<file path="src/rtl/round_judge.sv">
// rtl/round_judge.sv - per-round answer arbiter producing framed round-result codes
//
// Purpose: latches the expected answer when a round starts and watches both
// players' submissions. It decides who answered correctly first and then
// emits a 2-bit code pulse framed by 00:
//   00 idle, 01 self wins, 10 opponent wins, 11 draw.
// Optional feature macro: ROUND_TIMEOUT_EN. When it is defined, a round
// left undecided for TIMEOUT_CYC cycles ends in a draw.
//
// Parameters:
//   WIDTH       answer width in bits
//   HOLD_CYC    cycles a non-zero code is held (1..15)
//   GAP_CYC     cycles of 00 after a code before IDLE (2..15)
//   TIMEOUT_CYC round timeout in cycles (only with ROUND_TIMEOUT_EN)
// Ports:
//   CLK        clock, rising edge
//   RST        synchronous reset, active-low
//   START      round-start pulse, honoured only in IDLE
//   EXPECT     correct answer, sampled on an accepted START
//   MY_VALID   self answer strobe
//   MY_ANS     self answer
//   EN_VALID   opponent answer strobe
//   EN_ANS     opponent answer
//   RESULT_OUT registered round code
//   BUSY       registered, high in every state except IDLE
module round_judge #(
  parameter int WIDTH       = 8,
  parameter int HOLD_CYC    = 4,
  parameter int GAP_CYC     = 2,
  parameter int TIMEOUT_CYC = 1000
) (
  input  logic             CLK,
  input  logic             RST,
  input  logic             START,
  input  logic [WIDTH-1:0] EXPECT,
  input  logic             MY_VALID,
  input  logic [WIDTH-1:0] MY_ANS,
  input  logic             EN_VALID,
  input  logic [WIDTH-1:0] EN_ANS,
  output logic [1:0]       RESULT_OUT,
  output logic             BUSY
);

  typedef enum logic [1:0] {IDLE, ARMED, REPORT, GAP} state_t;

  state_t           state, n_state;
  logic [WIDTH-1:0] exp_q, n_exp_q;
  logic             my_lock, n_my_lock;
  logic             en_lock, n_en_lock;
  logic [3:0]       cnt, n_cnt;
  logic [1:0]       n_result;

  // Submission qualification: a locked-out player's strobe is ignored.
  logic my_hit, en_hit, my_ok, en_ok, my_bad, en_bad;
  assign my_hit = MY_VALID && !my_lock;
  assign en_hit = EN_VALID && !en_lock;
  assign my_ok  = my_hit && (MY_ANS == exp_q);
  assign en_ok  = en_hit && (EN_ANS == exp_q);
  assign my_bad = my_hit && !my_ok;
  assign en_bad = en_hit && !en_ok;

  logic timeout_hit;
`ifdef ROUND_TIMEOUT_EN
  localparam int TW = $clog2(TIMEOUT_CYC + 1);
  logic [TW-1:0] tcnt, n_tcnt;
  // tcnt is 0 in the first ARMED cycle, so expiry falls on the TIMEOUT_CYC-th cycle.
  assign timeout_hit = (state == ARMED) && (tcnt == TW'(TIMEOUT_CYC - 1));
`else
  assign timeout_hit = 1'b0;
`endif

  always_comb begin
    n_state   = state;
    n_exp_q   = exp_q;
    n_my_lock = my_lock;
    n_en_lock = en_lock;
    n_cnt     = cnt;
    n_result  = RESULT_OUT;
`ifdef ROUND_TIMEOUT_EN
    n_tcnt    = tcnt;
`endif
    case (state)
      IDLE: begin
        n_result = 2'b00;
        if (START) begin
          n_exp_q   = EXPECT;
          n_my_lock = 1'b0;
          n_en_lock = 1'b0;
          n_state   = ARMED;
`ifdef ROUND_TIMEOUT_EN
          n_tcnt    = '0;
`endif
        end
      end
      ARMED: begin
`ifdef ROUND_TIMEOUT_EN
        n_tcnt = tcnt + 1'b1;
`endif
        // A correct answer always beats a simultaneous wrong one; only when
        // nobody is correct do the lockouts matter.
        if (my_ok || en_ok) begin
          n_result = {en_ok, my_ok};
          n_state  = REPORT;
          n_cnt    = 4'(HOLD_CYC - 1);
        end else begin
          n_my_lock = my_lock || my_bad;
          n_en_lock = en_lock || en_bad;
          if ((n_my_lock && n_en_lock) || timeout_hit) begin
            n_result = 2'b11;
            n_state  = REPORT;
            n_cnt    = 4'(HOLD_CYC - 1);
          end
        end
      end
      REPORT: begin
        if (cnt == 4'd0) begin
          n_result = 2'b00;
          n_state  = GAP;
          n_cnt    = 4'(GAP_CYC - 1);
        end else begin
          n_cnt = cnt - 4'd1;
        end
      end
      GAP: begin
        n_result = 2'b00;
        if (cnt == 4'd0) begin
          n_state = IDLE;
        end else begin
          n_cnt = cnt - 4'd1;
        end
      end
      default: begin
        n_state  = IDLE;
        n_result = 2'b00;
      end
    endcase
  end

  always_ff @(posedge CLK) begin
    if (!RST) begin
      state      <= IDLE;
      exp_q      <= '0;
      my_lock    <= 1'b0;
      en_lock    <= 1'b0;
      cnt        <= 4'd0;
      RESULT_OUT <= 2'b00;
      BUSY       <= 1'b0;
`ifdef ROUND_TIMEOUT_EN
      tcnt       <= '0;
`endif
    end else begin
      state      <= n_state;
      exp_q      <= n_exp_q;
      my_lock    <= n_my_lock;
      en_lock    <= n_en_lock;
      cnt        <= n_cnt;
      RESULT_OUT <= n_result;
      BUSY       <= (n_state != IDLE);
`ifdef ROUND_TIMEOUT_EN
      tcnt       <= n_tcnt;
`endif
    end
  end

endmodule

</file>
<file path="config.mk">
export PLATFORM = asap7
export DESIGN_NAME = round_judge
export DESIGN_NICKNAME = d
export VERILOG_FILES = /design/src/rtl/round_judge.sv
export SDC_FILE = /design/constraint.sdc
export NUM_CORES = 1
export LEC_CHECK = 0
export BUFFER_PORTS_ARGS = -buffer_cell BUFx4_ASAP7_75t_R
export CAP_MARGIN = 20
export CORE_UTILIZATION = 53
export CORNER = TC
export DETAILED_ROUTE_END_ITERATION = 16
export GPL_ROUTABILITY_DRIVEN = 0
export PLACE_DENSITY = 0.8
export SLEW_MARGIN = 10
export SYNTH_ARGS = -nofsm -noshare
export SYNTH_HDL_FRONTEND = slang
export SYNTH_SLANG_ARGS = --single-unit
</file>
<file path="constraint.sdc">
# times in ps, capacitances in fF
create_clock -name CLK -period 310 [get_ports CLK]
set_clock_uncertainty 5 [all_clocks]
set_input_delay 0 -clock CLK [delete_from_list [all_inputs] [get_ports CLK]]
set_output_delay 0 -clock CLK [all_outputs]
set_load 2 [all_outputs]
</file>
==> results of run 1 <==
==> worst max-delay path by stage <==
stage | start | endpoint | slack [ps]
global route | exp_q[0] | cnt[0] | 23
finish | exp_q[0] | cnt[0] | 31
global placement | exp_q[0] | cnt[1] | 34
CTS | exp_q[0] | cnt[0] | 29
floorplan | exp_q[5] | cnt[0] | 44
detailed placement | exp_q[0] | cnt[0] | 30
==> layout by cell type (no fill, tap or decap), drive strengths merged <==
cell / count
NAND3: 1
OAI21: 1
BUF: 57
AOI221: 1
AND3: 3
OR2: 2
AO221: 1
AND2: 6
XOR2: 16
OA211: 13
AND4: 6
AO32: 1
AOI211: 2
INV: 11
AOI22: 1
OR3: 3
NOR2: 5
DFFHQN: 19
NAND2: 12
AO21: 8
XNOR2: 2
OA21: 3
==> through the flow <==
stage / hold WS, ps / setup WS [ps] / area, um^2 / cells / total power [mW]
4_1_cts: 5.39 / 29.5 / 22.7 / 214 / 0.274
3_5_place_dp: 38.3 / 30.5 / 20.8 / 189 / 0.225
6_report: 6.67 / 30.5 / 22.7 / 214 / 0.274
3_3_place_gp: 38.0 / 33.9 / 20.8 / 189 / 0.224
2_1_floorplan: 5.58 / 44.3 / 16.7 / 121 / 0.204
5_1_grt: 5.52 / 22.8 / 22.7 / 214 / 0.283
==> power breakdown <==
| group | internal [mW] | total [mW] | switching (mW) | leakage, nW |
|---|---|---|---|---|
| sequential | 0.0937 | 0.111 | 0.0178 | 4.27 |
| combinational | 0.0676 | 0.116 | 0.0481 | 14.0 |
| clock | 0.0235 | 0.0468 | 0.0233 | 0.512 |
==> registers in the layout (all words and copies together) (netlist names) <==
name / count
my_lock: 1
state: 2
exp_q: 8
cnt: 4
BUSY: 1
en_lock: 1
RESULT_OUT: 2
==> worst max-delay path, delay by kind of cell (launching register included) <==
kind	cells	cell delay (ps)
xor+xnor	1	29
compound gates	1	27
flops	1	76
simple gates	4	130
==> kinds of logic (layout without fill, tap and decap cells) <==
group	after synthesis	in the layout	synth area share [%]
simple gates	38	38	21.4
compound gates	31	31	21.9
flops	19	19	33.2
xor+xnor	18	18	18.7
buf+inv	15	68	4.80
==> final cells by class <==
type                       instances  area share, %
inverter                          11           2.12
multi-input combinational         87           45.5
tap                               40           5.13
clock buffer                       4           1.86
timing repair buffer              53           21.0
sequential                        19           24.4
==> per-layer routing <==
layer	wire, um	vias to the layer above	track usage (%)
M3	145	73	13.6
M2	116	642	15.2
M6	0	0	0
M5	22	0	3.25
M7	0	-	0
M4	34	21	2.97
M1	-	502	-
==> reports/summary.txt, run 1 <==
RSZ-0062 raised after global routing = false
Synth area leaders = DFFHQNx1, XOR2x1, OA211x2
DR iter-0 viols = 13
fin nets = 204
Worst Hold Depth = 3
CTS Hold Bufs = 21
Startpoint Class = register
number of global-route vias before repair = 1308
H-tree Lvls = 1
WP data required = 340 ps
final count of hold timing violations = 0
Syn Nets = 150
Worst Hold Class = in2reg
Fmax = 3580 MHz
cells on worst reg2reg path = 6
Synth Flop Type = DFFHQNx1
Synth-to-Final Area Change = 36.2%
Crit path largest cell delay = 76 ps
Lkg Pwr = 18.8 nW
drt wl/cell = 1.49 um
CTS tree = built
Pre-Repair DR Iteration Count = 2
chip height = 7.61 um
CTS clk-pin slew, worst paths = 35 ps
Async SR Flop Fraction = 0%
DRC violations left = 0
Setup TNS = 0 ps
average size of a mapped cell = 0.138 um^2
utilization after layout = 75.7%
core area = 30.0 um^2
deepest clock path buffer count = 2
WL final = 319 um
WHS Endpoint = cnt[0]
reg2reg setup slack = 31 ps
critical path arrival = 310 ps
Ys Warns = 1
top-area cell type share of the netlist area = 33.2%
minimum clock period = 279 ps
DR vias = 1238
post-synth top area cell = DFFHQNx1
initial core utilization = 55.6%
Resized cells post-CTS = 0
crit-path max FO = 7
port bufs = 31
most frequent cells after synthesis = DFFHQNx1, XOR2x1, OA211x2
global-route wire length before repair = 538 um
measured slew at the worst slew-check pin = 76.5 ps
Worst R2R Start = exp_q[0]
Seq cells post-synth = 19
top-count cell post-synth = DFFHQNx1
final setup vio count = 0
worst skew pair latency = 47 ps
Worst R2R End = cnt[0]
Distinct cells, synth = 27
Filler cells = 148
CP dominant cell by count = AND4x1
die area = 57.9 um^2
crit path max-delay cell type = DFFHQNx1
Sequential Area = 5.54 um^2
critical path class = reg2reg
Setup crit end kind = register
share of cells above drive strength 1 = 51.7%
period utilisation layout = 90.2%
CTS buffer count = 3
TritonCTS Sinks = 19
vias per cell = 5.79
maxcap violations = 0
pin count of the biggest net entering global routing = 19
VDD IR max = 0.00634 V
Rows = 20
Setup Buffers After CTS = 0
# IOs = 32
Multi-input gate area = 10.4 um^2
final HPWL from detailed placement = 242 um
worst hold start = RST
Pins Over Slew Limit = 0
Post-Syn Instances = 121
die span in x = 7.61 um
worst-path cell chain = XOR2x1 -> AND4x1 -> AND4x1 -> OR3x2 -> OR2x2 -> AO32x2
# diodes = 0
status = finished, final reports clean
DRT antenna net count = 0
Max-Slew Margin vs Limit = 76.1%
Pwr Density = 12000 nW/um^2
post-synthesis sequential area ratio = 33.2%
Synth Cell Area = 16.7 um^2
gr usage total = 7.09%
clk root buf = BUFx2
Overflow after GRT = 0
No activity file was read; power rests on OpenSTA's default activity.
==> inputs of run 2 (changes only) <==
CORE_UTILIZATION = 54   (was 53)
CTS_CLUSTER_DIAMETER = 50   (was not set)
PLACE_DENSITY = 0.81   (was 0.8)
clock period = 330 ps   (was 310 ps; I/O delays follow)
==> reports/summary.txt, run 2 (same netlist as run 1, synthesis figures left out) <==
Lkg Pwr = 18.3 nW
Pins Over Slew Limit = 0
WL M2 = 109 um
critical path arrival = 306 ps
final HPWL from detailed placement = 246 um
share of cells above drive strength 1 = 50.0%
Pwr Density = 11400 nW/um^2
Fmax = 3650 MHz
final worst setup slack = 55.8 ps
pin count of the biggest net entering global routing = 17
Startpoint Class = register
Setup crit end kind = register
crit-path max FO = 7
WL final = 303 um
most frequent cells in the layout = BUFx4, DFFHQNx1, BUFx2
biggest regs = exp_q x8, cnt x4
period utilisation layout = 83.1%
gr usage total = 6.93%
die span in x = 7.56 um
Rows = 20
minimum clock period = 274 ps
final count of hold timing violations = 0
Place WS = 53.2 ps
fin nets = 198
VDD IR max = 0.00688 V
Filler cells = 149
number of global-route vias before repair = 1198
M4 wire len = 38 um
WP data required = 361 ps
maxcap violations = 0
Overflow after GRT = 0
CTS tree = built
Setup TNS = 0 ps
die area = 57.2 um^2
TritonCTS Sinks = 19
critical path class = reg2reg
Max-Slew Margin vs Limit = 76.6%
Synth-to-Final Area Change = 33.6%
DRC violations left = 0
RSZ-0062 raised after global routing = false
CTS buffer count = 3
global-route wire length before repair = 526 um
initial core utilization = 56.1%
Resized cells post-CTS = 0
drt wl/cell = 1.46 um
deepest clock path buffer count = 2
commonest non-fill, non-tap cell in the layout = BUFx4
design area = 22.3 um^2
worst skew pair latency = 47 ps
final setup vio count = 0
clk root buf = BUFx2
CTS clk-pin slew, worst paths = 32 ps
# diodes = 0
Post-DP Area = 20.8 um^2
max reg flops = 8
port bufs = 31
Pre-Repair DR Iteration Count = 2
chip height = 7.56 um
Multi-input gate area = 10.4 um^2
measured slew at the worst slew-check pin = 74.9 ps
DR WL M3 = 140 um
core area = 29.7 um^2
Reg with most FFs = exp_q
DR iter-0 viols = 31
Sequential Area = 5.54 um^2
# IOs = 32
H-tree Lvls = 1
DRT antenna net count = 0
vias per cell = 5.90
Worst Hold Class = in2reg
status = finished, final reports clean
DR vias = 1228
## run 2: changes by cell type in the layout (fill, tap and decap cells not counted), sizes merged
| cell | previous run | this run |
|---|---|---|
| BUF | 57 | 51 |
## run 2: worst paths after layout
kind / from / end / slack (ps) / depth (start not counted)
worst max-delay path: exp_q[1] / cnt[0] / 56 / 6
worst min-delay path: EXPECT[0] / exp_q[0] / 2 / 3
worst max register to register: exp_q[1] / cnt[0] / 56 / 6
worst min register to register: RESULT_OUT[1] / RESULT_OUT[1] / 56 / 1
## run 2: cell type report
cell class	count	share of cell area [%]
repair buffers	47	19.5
flip-flops and latches	19	24.8
clock buffers	4	1.90
multi-input cells	87	46.4
well taps	40	5.23
inverters	11	2.16
## run 2: worst max-delay path, stage by stage (launching register included)
cell and delay, ps:
DFFHQNx1 75, XOR2x1 28, AND4x1 36, AND4x1 38, OR3x2 30, OR2x2 25
AO32x2 27
## run 2: where the power goes
part	switching (mW)	internal, mW
Clock	0.0218	0.0221
Combinational	0.0428	0.0625
Sequential	0.0181	0.0880
Total	0.0827	0.173
## run 2: per-stage QoR
step | util, % | cells | hold slack (ps) | power (mW)
2_1_floorplan | - | 121 | 5.58 | 0.192
3_3_place_gp | 69.9 | 189 | 37.7 | 0.210
3_5_place_dp | 69.9 | 189 | 37.7 | 0.212
4_1_cts | 75.0 | 208 | 1.09 | 0.256
5_1_grt | 75.0 | 208 | 0.0642 | 0.263
6_report | 75.0 | 208 | 1.82 | 0.255
## run 2: layer usage
| metal | up-vias | part of all wire [%] | track usage, % |
|---|---|---|---|
| M1 | 490 | - | - |
| M4 | 18 | 13 | 2.92 |
| M6 | 0 | 0 | 0 |
| M7 | - | 0 | 0 |
| M2 | 628 | 36 | 15.7 |
| M5 | 0 | 5.0 | 2.40 |
| M3 | 92 | 46 | 13.1 |
## run 2: repair_timing
action | CTS | global route
setup buffers | 0 | 0
hold buffers | 15 | 0
endpoints found under the hold margin | 14 | 0
